`src/rtl/id_ex_stage.sv`:
```
// ID/EX pipeline register with ALU operand selection, operand forwarding and load-use stall.
// Optional feature macro: FORWARD_EN (EX/MEM and MEM/WB forwarding); undefined = stall on any producer match.
module id_ex_stage (
    input  logic        clk,
    input  logic        rst,
    input  logic        id_valid,
    output logic        id_ready,
    input  logic [4:0]  id_rs1_addr,
    input  logic [4:0]  id_rs2_addr,
    input  logic [4:0]  id_rd_addr,
    input  logic [31:0] id_rs1_data,
    input  logic [31:0] id_rs2_data,
    input  logic [31:0] id_imm,
    input  logic [1:0]  id_op_kind,
    input  logic [2:0]  id_funct3,
    input  logic [6:0]  id_funct7,
    input  logic        id_reg_write,
    input  logic        id_mem_read,
    input  logic [4:0]  exmem_rd_addr,
    input  logic        exmem_reg_write,
    input  logic [31:0] exmem_result,
    input  logic [4:0]  memwb_rd_addr,
    input  logic        memwb_reg_write,
    input  logic [31:0] memwb_result,
    input  logic        flush,
    input  logic        ex_ready,
    output logic        ex_valid,
    output logic [31:0] ex_data1,
    output logic [31:0] ex_data2,
    output logic [4:0]  ex_select,
    output logic [4:0]  ex_rd_addr,
    output logic        ex_reg_write,
    output logic        ex_mem_read
);

    localparam logic [1:0] KIND_OP_IMM = 2'b01;
    localparam logic [1:0] KIND_OP     = 2'b10;

    // Handshake: an instruction moves from ID into this stage on a rising edge where
    // id_valid & id_ready; it leaves on an edge where ex_valid & ex_ready. Neither side
    // may make valid depend on ready; flush and rst kill whatever would be captured.

    logic        valid_q;
    logic [4:0]  rs1_q;
    logic [4:0]  rs2_q;
    logic [4:0]  rd_q;
    logic [31:0] rs1_data_q;
    logic [31:0] rs2_data_q;
    logic [31:0] imm_q;
    logic [4:0]  sel_q;
    logic        use_rs2_q;
    logic        reg_write_q;
    logic        mem_read_q;

    logic [4:0]  sel_d;
    logic [31:0] rs1_fwd;
    logic [31:0] rs2_fwd;
    logic        hazard;
    logic        capture;
    logic        hold;

    always_comb begin
        sel_d = 5'b00000;
        case (id_op_kind)
            KIND_OP:     sel_d = {id_funct3, id_funct7[5], id_funct7[0]};
            KIND_OP_IMM: sel_d = {id_funct3, (id_funct3 == 3'b101) & id_funct7[5], 1'b0};
            default:     sel_d = 5'b00000;
        endcase
    end

`ifdef FORWARD_EN
    // Youngest producer wins; x0 is never a forwarding source.
    function automatic logic [31:0] forward(input logic [4:0]  addr,
                                            input logic [31:0] stored,
                                            input logic        exmem_we,
                                            input logic [4:0]  exmem_rd,
                                            input logic [31:0] exmem_val,
                                            input logic        memwb_we,
                                            input logic [4:0]  memwb_rd,
                                            input logic [31:0] memwb_val);
        logic [31:0] res;
        res = stored;
        if (memwb_we && (memwb_rd != 5'd0) && (memwb_rd == addr))
            res = memwb_val;
        if (exmem_we && (exmem_rd != 5'd0) && (exmem_rd == addr))
            res = exmem_val;
        return res;
    endfunction

    assign rs1_fwd = forward(rs1_q, rs1_data_q, exmem_reg_write, exmem_rd_addr, exmem_result,
                             memwb_reg_write, memwb_rd_addr, memwb_result);
    assign rs2_fwd = forward(rs2_q, rs2_data_q, exmem_reg_write, exmem_rd_addr, exmem_result,
                             memwb_reg_write, memwb_rd_addr, memwb_result);

    // Only a load sitting here cannot be forwarded in time.
    assign hazard = valid_q & mem_read_q & (rd_q != 5'd0) &
                    ((rd_q == id_rs1_addr) |
                     ((id_op_kind == KIND_OP) & (rd_q == id_rs2_addr)));
`else
    function automatic logic rs_match(input logic       we,
                                      input logic [4:0] rd,
                                      input logic [4:0] rs1,
                                      input logic [4:0] rs2);
        return we && (rd != 5'd0) && ((rd == rs1) || (rd == rs2));
    endfunction

    assign rs1_fwd = rs1_data_q;
    assign rs2_fwd = rs2_data_q;

    // Without forwarding, any in-flight writer of a source register stalls ID.
    assign hazard = rs_match(valid_q & reg_write_q, rd_q, id_rs1_addr, id_rs2_addr) |
                    rs_match(exmem_reg_write, exmem_rd_addr, id_rs1_addr, id_rs2_addr) |
                    rs_match(memwb_reg_write, memwb_rd_addr, id_rs1_addr, id_rs2_addr);

    logic unused_nofwd;
    assign unused_nofwd = ^{exmem_result, memwb_result, rs1_q, rs2_q};
`endif

    logic unused_funct7;
    assign unused_funct7 = ^{id_funct7[6], id_funct7[4:1]};

    assign id_ready = (~valid_q | ex_ready) & ~hazard;
    assign capture  = id_valid & id_ready;
    assign hold     = valid_q & ~ex_ready;

    always_ff @(posedge clk) begin
        if (rst) begin
            valid_q     <= 1'b0;
            rs1_q       <= '0;
            rs2_q       <= '0;
            rd_q        <= '0;
            rs1_data_q  <= '0;
            rs2_data_q  <= '0;
            imm_q       <= '0;
            sel_q       <= '0;
            use_rs2_q   <= 1'b0;
            reg_write_q <= 1'b0;
            mem_read_q  <= 1'b0;
        end else if (flush) begin
            valid_q <= 1'b0;
        end else if (capture) begin
            valid_q     <= 1'b1;
            rs1_q       <= id_rs1_addr;
            rs2_q       <= id_rs2_addr;
            rd_q        <= id_rd_addr;
            rs1_data_q  <= id_rs1_data;
            rs2_data_q  <= id_rs2_data;
            imm_q       <= id_imm;
            sel_q       <= sel_d;
            use_rs2_q   <= (id_op_kind == KIND_OP);
            reg_write_q <= id_reg_write;
            mem_read_q  <= id_mem_read;
        end else if (hold) begin
            // Latch forwarded operands so they survive the producers retiring.
            rs1_data_q <= rs1_fwd;
            rs2_data_q <= rs2_fwd;
        end else begin
            valid_q <= 1'b0;
        end
    end

    assign ex_valid     = valid_q;
    assign ex_data1     = valid_q ? rs1_fwd : 32'd0;
    assign ex_data2     = valid_q ? (use_rs2_q ? rs2_fwd : imm_q) : 32'd0;
    assign ex_select    = valid_q ? sel_q : 5'd0;
    assign ex_rd_addr   = rd_q;
    assign ex_reg_write = valid_q & reg_write_q;
    assign ex_mem_read  = valid_q & mem_read_q;

endmodule

```
`config.mk`:
```
export PLATFORM = ihp-sg13g2
export DESIGN_NAME = id_ex_stage
export DESIGN_NICKNAME = d
export VERILOG_FILES = /design/src/rtl/id_ex_stage.sv
export SDC_FILE = /design/constraint.sdc
export NUM_CORES = 1
export LEC_CHECK = 0
export ABC_AREA = 0
export ABC_CLOCK_PERIOD_IN_PS = 1850
export BUFFER_PORTS_ARGS = -buffer_cell sg13g2_buf_2
export CORE_MARGIN = 20
export CORE_UTILIZATION = 52
export CTS_BUF_LIST = sg13g2_buf_4 sg13g2_buf_8
export DETAILED_ROUTE_END_ITERATION = 16
export PLACE_DENSITY = 0.88
export SLEW_MARGIN = 20
export SYNTH_ARGS = -nofsm -noshare
export SYNTH_HDL_FRONTEND = slang
export SYNTH_SLANG_ARGS = --single-unit
```
`constraint.sdc`:
```
create_clock -name clk -period 1.85 [get_ports clk]
set_clock_uncertainty 0.1 [all_clocks]
set_input_delay 0.2775 -clock clk [delete_from_list [all_inputs] [get_ports clk]]
set_output_delay 0.2775 -clock clk [all_outputs]
set_load 0.05 [all_outputs]
```
======== Word level (Yosys, flattened, before mapping) ========
Index checks and enable logic that the tools add are counted.
Widths: inputs -> output; s select.
storage, ports and cells
  register bits ........................... 110
  bits of input ports ..................... 206
  output and inout port bits .............. 78
  logic and storage cells ................. 55
operators by class
  equality and inequality tests ........... 10
  mux-type cells .......................... 9
  bitwise logic cells ..................... 13
  reductions and logical operators ........ 14
operators by type and width
  operator            count
  $mux 32             5
  $eq 5x5->1          6
  $reduce_bool 5->1   3
  $pmux 5 s2          1
  $and 1x1->1         6
  $logic_and 1x1->1   6
  $mux 5              1
  $not 1->1           4
  $eq 3x3->1 const B  1
  $logic_or 1x1->1    3
  $or 1x1->1          3
  $eq 2x1->1 const B  1
  $eq 2x2->1 const B  1
  $mux 1              2
  $ne 2x2->1 const B  1
  $reduce_and 2->1    1
  $reduce_or 2->1     1

======== Longest topological paths before layout ========
Gate-level depths: netlist (run 1).
  depth after elaboration ................. 9
  depth in mapped cells ................... 9

======== Worst setup path before layout (run 1) ========
Ideal clock, no wire load.
  path kind ............................... reg2out
  start ................................... register valid_q (netlist: ex_valid)
  end ..................................... output id_ready
  data arrival time ....................... 1.449 ns
  data required time ...................... 1.472 ns
  setup slack ............................. 0.023 ns
  stages on the path, launching flop included .. 6
  cells stage by stage .................... dfrbpq_1 buf_4 and2_1 o21ai_1 a21oi_2 nor4_1
between the ends
  longest elaborated chain between the ends .. 7
  elaborated cells on any way between the ends .. 9
RTL lines
  element                          line  text
  from (decl)                      43    logic valid_q;
  from (signal assigned)           128   valid_q <= 1'b0;
  from (signal assigned)           140   valid_q <= 1'b0;
  from (signal assigned)           142   valid_q <= 1'b1;
  $and 1x1->1                      -
  via ex_reg_write                 32    output logic ex_reg_write,
  $logic_and 1x1->1 (2 in series)  104   return we && (rd != 5'd0) && ((rd == rs1) || (rd == rs2));
  $or 1x1->1                       111   assign hazard = rs_match(valid_q & reg_write_q, rd_q, id_rs1_addr, id_rs2_addr) |
  $or 1x1->1                       112   rs_match(exmem_reg_write, exmem_rd_addr, id_rs1_addr, id_rs2_addr) |
  $not 1->1                        122   assign id_ready = (~valid_q | ex_ready) & ~hazard;
  $and 1x1->1                      122
  to (decl)                        7     output logic id_ready,
The timed path passes the listed nets, and every way through them passes these cells.

======== Worst setup path after layout (run 1) ========
  start ................................... register valid_q (netlist: ex_valid)
  end ..................................... output ex_data1[11]
between the ends
  longest elaborated chain between the ends .. 1
RTL lines
  element    line  text
  $mux 32    163   assign ex_data1 = valid_q ? rs1_fwd : 32'd0;
  to (decl)  28    output logic [31:0] ex_data1,
No other way between the ends.

==> impl_metrics.ini, run 1 <==
[clock_tree]
h-tree-depth = 4
numClockSinks = 110
cts_buffers = 17
cts_buffer_depth = 2
cts-root-buf = buf_8
cts_tree = built
post-cts-setup-buffer-count = 0
clk_pin_slew_ps = 30
holdBufCountCts = 0
cts-resized-gates = 0
clk_latency_ps = 230

[setup_path]
r2r-start = ex_rd_addr[1]$_SDFFE_PP0P_
cp.arrival_ps = 1260
setup.worst_path.start_class = register
crit_path_end_kind = output port
required_ps = 1470
critPathLaunch = ex_valid$_SDFFE_PP0P_
crit_path_max_fanout = 8
path_class = register to output port

[die]
row_count = 39
core_area_mm2 = 0.02236
die_w_um = 192.1
start_util_pct = 53.80
num_io_pins = 284
die_h_um = 192.1
taps = 0
dieArea_mm2 = 0.03690

[global_routing]
grt_use_metal3_pct = 14.79
track_usage_pct = 8.971
grt_pass1_vias = 5546
gr-usage-metal4_pct = 0
grt_remaining_overflow = 0
grt_max_degree = 17
metal2_usage_pct = 21.87
top_usage_layer = Metal2
grt_pass1_wl_um = 37580
antenna_found_initial = 0

[finish]
fin_nets = 1240
nFillCells = 1078
area_delta_synth_final_pct = 27.12
instances_no_fill = 1034
design_area_mm2 = 0.01529
finish.utilization_pct = 68.39
n_antenna_cell = 0
drive_gt1_share_pct = 25.53

[timing]
setup-tns-final_ps = 0
setup_violations = 0
grt_setup_unrepaired = no
min_period_ps = 1638
finalHoldViolCount = 0
fmax_mhz = 610.4
relSlewSlack_pct = 90.57
slew_viol_final = 0
period_share_pct = 88.56
fanout_violations = 1
worst_slew_pin_slew_ps = 236.3

[routing]
via_count = 5105
dr.pass1.iters = 4
via_per_inst = 4.937
final_antenna_net_count = 0
wirelength_um = 24870
drt_iter0_markers = 193
drc_errors = 0
wl_per_cell_um = 24.05

[outcome]
status = finished with violations
violations = max-fanout violations

[synth]
synth.cell_area_mm2 = 0.01203
syn_area_per_cell_um2 = 18.28
synth-seq-area-share_pct = 44.80
synthDistinctLibCells = 26
synth_cells = 658
synth_warnings = 1
ys_ff_latch = 110

[min_path]
hold_path.class = input pin to register
worstHoldStart = id_valid

[placement]
port_buffers = 214
dpl_cell_area_mm2 = 0.01488
placed_cells = 1015
dpl.hpwl_um = 20730
place.gp.congestion = 0.5599

[power_and_ir_drop]
ir_drop_uv = 8978
cellPowerDensity_mw_per_mm2 = 349.6
leakage_uw = 0.5404
total_power_uw = 5346

[job]
maxCapViolCount = 0
## report_power, final
part,switching [uW],internal (uW),total [uW]
sequential,44.6,3380,3420
clock,557,674,1230
combinational,298,396,694
total,900,4450,5350
## registers in the layout, indices dropped and copies added, names as in the netlist
register and count:
imm_q 32, rs1_data_q 32, rs2_data_q 32, ex_rd_addr 5, sel_q 5, ex_valid 1
mem_read_q 1, reg_write_q 1, use_rs2_q 1
## cells by family after synthesis
group | Yosys count | share of synthesized area, %
other | 1 | 0.06033
buffers and inverters | 50 | 5.038
AOI/OAI and AO/OA | 10 | 0.8896
DFF | 110 | 44.80
muxes | 141 | 21.40
and+or+nand+nor | 316 | 24.19
xor gates and xnor gates | 30 | 3.620
## path summary, 6_finish.rpt
check,cells after the start,endpoint,slack [ps]
worst max-delay path,5,ex_data1[11],210
worst min-delay path,4,ex_valid$_SDFFE_PP0P_,190
worst max register to register,8,sel_q[4]$_SDFFE_PP0P_,310
worst min register to register,2,rs2_data_q[6]$_SDFFE_PP0P_,280
## through the flow
stage	hold slack, ps	setup slack (ps)
floorplan	261.0	23.22
global placement	271.1	182.7
detailed placement	273.1	151.4
CTS	168.5	176.3
global route	171.7	71.40
finish	185.2	211.6
## synth_stat cells
cell	instances	area share, %
or4_1	3	0.36
a21oi_1	2	0.15
a22oi_1	1	0.090
nand3_1	5	0.38
nor3_2	5	0.68
inv_1	2	0.090
mux2_2	9	1.5
buf_16	2	0.75
tiehi	1	0.060
buf_1	35	2.1
buf_8	10	2.0
and2_1	75	5.7
a21oi_2	2	0.24
nand2_1	2	0.12
buf_4	1	0.12
nor2_1	5	0.30
dfrbpq_1	110	45
nor2b_1	213	16
o21ai_1	4	0.30
mux2_1	132	20
nor3_1	4	0.30
nand2b_1	2	0.15
xnor2_1	8	0.97
xor2_1	22	2.7
a21o_1	1	0.11
nor4_1	2	0.18
## worst max-delay path, stage by stage, from the launching register on
cell and delay, ps:
dfrbpq_1 210, buf_1 210, buf_1 200, buf_1 160, and2_1 110, buf_2 140
## cell type report
cell class	instances	area (um2)	share of cell area, %
flip-flops and latches	110	5389	35.24
clock inverters	2	10.89	0.07119
clock buffers	17	401.0	2.622
multi-input cells	497	6027	39.42
tie cells	110	798.3	5.221
repair buffers	296	2654	17.36
inverters	2	10.89	0.07119
## layer usage
layer / wire (um) / vias up
Metal2: 13170 / 2187
Metal3: 11510 / 40
Metal4: 181 / 0
Metal5: 0 / -
Metal1: - / 2878
## placed cells by master (no fill, tap or decap)
cell | Yosys | final
buf_2 | 0 | 225
o21ai_1 | 4 | 4
xor2_1 | 22 | 22
buf_8 | 10 | 23
mux2_2 | 9 | 9
mux2_1 | 132 | 132
nand2b_1 | 2 | 2
buf_1 | 35 | 65
a21o_1 | 1 | 1
inv_1 | 2 | 4
or4_1 | 3 | 3
dfrbpq_1 | 110 | 110
nor3_2 | 5 | 5
and2_1 | 75 | 75
a21oi_2 | 2 | 2
a22oi_1 | 1 | 1
nor2_1 | 5 | 5
nor3_1 | 4 | 4
nand3_1 | 5 | 5
nor4_1 | 2 | 2
nand2_1 | 2 | 2
tiehi | 1 | 110
nor2b_1 | 213 | 213
xnor2_1 | 8 | 8
a21oi_1 | 2 | 2
Power figures use the tool's default switching activity.
==> run 2, diff against run 1 <==
--- a/config.mk
+++ b/config.mk
@@ -9,10 +9,11 @@
 export ABC_CLOCK_PERIOD_IN_PS = 1850
 export BUFFER_PORTS_ARGS = -buffer_cell sg13g2_buf_2
 export CORE_MARGIN = 20
-export CORE_UTILIZATION = 52
+export CORE_UTILIZATION = 50
 export CTS_BUF_LIST = sg13g2_buf_4 sg13g2_buf_8
 export DETAILED_ROUTE_END_ITERATION = 16
-export PLACE_DENSITY = 0.88
+export GPL_TIMING_DRIVEN = 0
+export PLACE_DENSITY = 0.85
 export SLEW_MARGIN = 20
 export SYNTH_ARGS = -nofsm -noshare
 export SYNTH_HDL_FRONTEND = slang
==> impl_metrics.ini, run 2 (same netlist as run 1, synthesis figures left out) <==
[outcome]
status = finished with violations
violations = max-fanout violations

[clock_tree]
cts_buffers = 17
holdBufCountCts = 0
cts-root-buf = buf_8
cts_tree = built
clk_latency_ps = 240
numClockSinks = 110
clk_pin_slew_ps = 30
cts_buffer_depth = 2
h-tree-depth = 4

[global_routing]
grt_max_degree = 17
grt_pass1_vias = 5507
grt_pass1_wl_um = 40900
antenna_found_initial = 0
track_usage_pct = 9.678
grt_remaining_overflow = 0

[finish]
largestRegisters = imm_q: 32 flops, rs1_data_q: 32 flops, rs2_data_q: 32 flops
drive_gt1_share_pct = 25.74
instances_no_fill = 1045
final_common_cell = buf_2
final_cell_mix = buf_2, nor2b_1, mux2_1
n_antenna_cell = 0
area_delta_synth_final_pct = 29.25
fin_nets = 1251

[die]
taps = 0
core_area_mm2 = 0.02337
die_w_um = 195.1
dieArea_mm2 = 0.03807
num_io_pins = 284
die_h_um = 195.1
start_util_pct = 51.48
row_count = 40

[timing]
relSlewSlack_pct = 89.43
period_share_pct = 96.08
setup_violations = 0
setup_ws_ps = 72.54
min_period_ps = 1777
fanout_violations = 1
finalHoldViolCount = 0
slew_viol_final = 0
fmax_mhz = 562.6
worst_slew_pin_slew_ps = 264.9
setup-tns-final_ps = 0

[placement]
port_buffers = 213
placed_cells = 1026
pre_cts_slack_ps = -820.4
place.gp.congestion = 0.6096
dpl.hpwl_um = 23250

[power_and_ir_drop]
leakage_uw = 0.5908
cellPowerDensity_mw_per_mm2 = 347.3
power_frac_comb_pct = 13.7
netSwitchingFraction_pct = 17.16
power_switching_uw = 926.3
p_clk_share_pct = 22.9
ir_drop_uv = 6853
intPower_uw = 4473
pwr-share-seq_pct = 63.3

[routing]
wirelength_um = 27540
via_per_inst = 4.902
via_count = 5123
drt_iter0_markers = 163
drc_errors = 0
dr.pass1.iters = 4
final_antenna_net_count = 0
wl_per_cell_um = 26.35

[setup_path]
path_class = register to register
crit_path_max_fanout = 8
setup.worst_path.start_class = register
cp.arrival_ps = 1790
crit_path_end_kind = register
required_ps = 1870

[min_path]
hold_path.class = input pin to register

[job]
maxCapViolCount = 0
[run 2: per-stage QoR]
step	total power, uW	hold slack [ps]	instance area (um2)	util (%)
finish	5399	173.4	15550	66.53
global route	5576	150.7	15550	66.53
CTS	5424	158.8	15540	66.48
detailed placement	4186	274.4	15090	64.56
global placement	4140	271.5	14750	63.13
floorplan	3942	261.0	12820	-
[run 2: timing repair]
action	CTS	global route
pin swaps	0	1
setup buffers	0	0
resized for setup	11	4
endpoints found under the setup margin	113	31
[run 2: critical path, stage by stage, from the launching register on]
cell	delay (ps)
dfrbpq_2	210
or4_1	220
o21ai_1	120
a21oi_2	70
nor3_2	110
buf_8	110
buf_8	110
buf_16	80
buf_4	130
buf_16	90
buf_4	120
mux2_1	180
[run 2: area by class of cell]
type / count / area, um2
Buffer: 47 / 587.9
Clock buffer: 17 / 401.0
Clock inverter: 2 / 10.89
Fill cell: 1146 / 7822
Inverter: 2 / 10.89
Multi-Input combinational cell: 497 / 6027
Sequential cell: 110 / 5394
Tie cell: 110 / 798.3
Timing Repair Buffer: 260 / 2317
[run 2: per-layer routing]
layer / track usage [%] / vias to the layer above / routed length [um]
Metal5: 0 / - / 0
Metal4: 0 / 0 / 300
Metal3: 15.34 / 47 / 12240
Metal2: 24.39 / 2182 / 15000
Metal1: - / 2894 / -
[run 2: worst paths after layout]
path,startpoint,end,slack (ps),cells past startpoint
worst max-delay path,ex_rd_addr[0]$_SDFFE_PP0P_,rs2_data_q[20]$_SDFFE_PP0P_,70,11
worst min-delay path,id_valid,ex_valid$_SDFFE_PP0P_,170,4
worst max register to register,ex_rd_addr[0]$_SDFFE_PP0P_,rs2_data_q[20]$_SDFFE_PP0P_,70,11
worst min register to register,rs1_data_q[17]$_SDFFE_PP0P_,rs1_data_q[17]$_SDFFE_PP0P_,280,2
[run 2: power by group through the flow]
stage                     clock network [uW]  registers (uW)  logic (uW)
final                                   1240            3420         742
after global placement                     0            3440         696
after global routing                    1350            3420         802
after detailed placement                   0            3450         738
after floorplan                            0            3450         496
after CTS                               1270            3420         744
==> run 3, diff against run 2 <==
--- a/config.mk
+++ b/config.mk
@@ -13,7 +13,7 @@
 export CTS_BUF_LIST = sg13g2_buf_4 sg13g2_buf_8
 export DETAILED_ROUTE_END_ITERATION = 16
 export GPL_TIMING_DRIVEN = 0
-export PLACE_DENSITY = 0.85
+export PLACE_DENSITY_LB_ADDON = 0.25
 export SLEW_MARGIN = 20
 export SYNTH_ARGS = -nofsm -noshare
 export SYNTH_HDL_FRONTEND = slang
==> impl_metrics.ini, run 3 (same netlist as run 1, synthesis figures left out) <==
[die]
die_w_um = 195.1
start_util_pct = 51.48
taps = 0
core_area_mm2 = 0.02337
num_io_pins = 284
die_h_um = 195.1
row_count = 40
dieArea_mm2 = 0.03807

[routing]
wirelength_um = 27240
dr_wl_metal3_um = 12330
dr.pass1.iters = 4
wl_metal2_um = 14610
drt_iter0_markers = 213
routed-wl-metal4_um = 304
top_layer = Metal4
via_per_inst = 4.942
via_count = 5169
final_antenna_net_count = 0
wl_per_cell_um = 26.04
drc_errors = 0

[placement]
dpl_cell_area_mm2 = 0.01509
dpl.hpwl_um = 22770
placed_cells = 1027
port_buffers = 213
pre_cts_slack_ps = -784.5
place.gp.congestion = 0.6011

[power_and_ir_drop]
leakage_uw = 0.5843
total_power_uw = 5391
cellPowerDensity_mw_per_mm2 = 346.6
ir_drop_uv = 7791

[finish]
fin_nets = 1252
drive_gt1_share_pct = 25.72
final_cell_mix = buf_2, nor2b_1, mux2_1
n_antenna_cell = 0
largestRegisters = imm_q: 32 flops, rs1_data_q: 32 flops, rs2_data_q: 32 flops
area_delta_synth_final_pct = 29.31
final_common_cell = buf_2
design_area_mm2 = 0.01555
instances_no_fill = 1046

[clock_tree]
numClockSinks = 110
cts_tree = built
cts_buffers = 17
h-tree-depth = 4
clk_latency_ps = 230
clk_pin_slew_ps = 30
cts_buffer_depth = 2
cts-root-buf = buf_8
holdBufCountCts = 0

[setup_path]
cp.arrival_ps = 1790
path_class = register to register
required_ps = 1870
setup.worst_path.start_class = register
r2r-start = ex_rd_addr[2]$_SDFFE_PP0P_
crit_path_end_kind = register
ff2ff_path_depth = 11
r2r_slack_ps = 80
crit_path_max_fanout = 8
timing.rr.end = rs2_data_q[19]$_SDFFE_PP0P_

[global_routing]
grt_pass1_wl_um = 40720
grt_max_degree = 17
grt_remaining_overflow = 0
antenna_found_initial = 0
grt_pass1_vias = 5696
track_usage_pct = 9.630

[timing]
fmax_mhz = 565.1
fanout_violations = 1
slew_viol_final = 0
setup_violations = 0
relSlewSlack_pct = 89.67
setup_ws_ps = 80.42
grt_setup_unrepaired = no
min_period_ps = 1770
worst_slew_pin_slew_ps = 259.1
period_share_pct = 95.65
finalHoldViolCount = 0

[min_path]
hold_path.class = input pin to register
worstHoldStart = id_valid
hold_depth = 4
min_to = ex_valid$_SDFFE_PP0P_

[job]
maxCapViolCount = 0

[outcome]
violations = max-fanout violations
status = finished with violations
[run 3: cell count changes in the layout (fill, tap and decap cells not counted), sizes merged]
cell  delta
buf      +1
[run 3: stage by stage]
step                hold slack, ps  utilization, %  TNS, ps
detailed placement           271.0           64.59   -33980
global placement             271.8           63.13        0
floorplan                    261.0               -        0
global route                 162.4           66.56        0
CTS                          160.6           66.49        0
finish                       178.3           66.56        0
[run 3: worst max-delay path by stage]
stage,from,endpoint,slack (ps),cells past startpoint
3_3_place_gp,memwb_rd_addr[3],rs2_data_q[14]$_SDFFE_PP0P_,240,9
3_5_place_dp,memwb_rd_addr[3],rs2_data_q[19]$_SDFFE_PP0P_,-780,12
2_1_floorplan,ex_valid$_SDFFE_PP0P_,id_ready,20,5
5_1_grt,ex_rd_addr[2]$_SDFFE_PP0P_,rs2_data_q[22]$_SDFFE_PP0P_,8,11
4_1_cts,use_rs2_q$_SDFFE_PP0P_,ex_data2[17],2,6
6_report,ex_rd_addr[2]$_SDFFE_PP0P_,rs2_data_q[19]$_SDFFE_PP0P_,80,11
[run 3: repair_timing]
item	CTS	global route
setup buffers	0	0
gates resized for setup	8	7
setup endpoints to repair	89	33
[run 3: where the power goes]
| part | internal, uW | switching, uW |
|---|---|---|
| clock network | 674 | 560 |
| logic | 422 | 318 |
| registers | 3380 | 39.2 |
| total | 4470 | 918 |
[run 3: critical path, stage by stage, from the launching register on]
cell	delay, ps
dfrbpq_1	230
or4_1	200
o21ai_1	110
a21oi_2	70
nor3_2	130
buf_8	110
buf_8	110
buf_16	80
buf_4	130
buf_16	90
buf_4	120
mux2_1	170
[run 3: metal layers]
| metal | vias up | GRT usage, % |
|---|---|---|
| Metal1 | 2907 | - |
| Metal2 | 2226 | 23.85 |
| Metal3 | 36 | 15.58 |
| Metal4 | 0 | 0 |
| Metal5 | - | 0 |
[run 3: layout make-up]
class / instances / area, um2
Clock buffer: 17 / 401.0
Buffer: 48 / 596.9
Timing Repair Buffer: 260 / 2317
Clock inverter: 2 / 10.89
Sequential cell: 110 / 5392
Multi-Input combinational cell: 497 / 6027
Tie cell: 110 / 798.3
Fill cell: 1191 / 7815
Inverter: 2 / 10.89
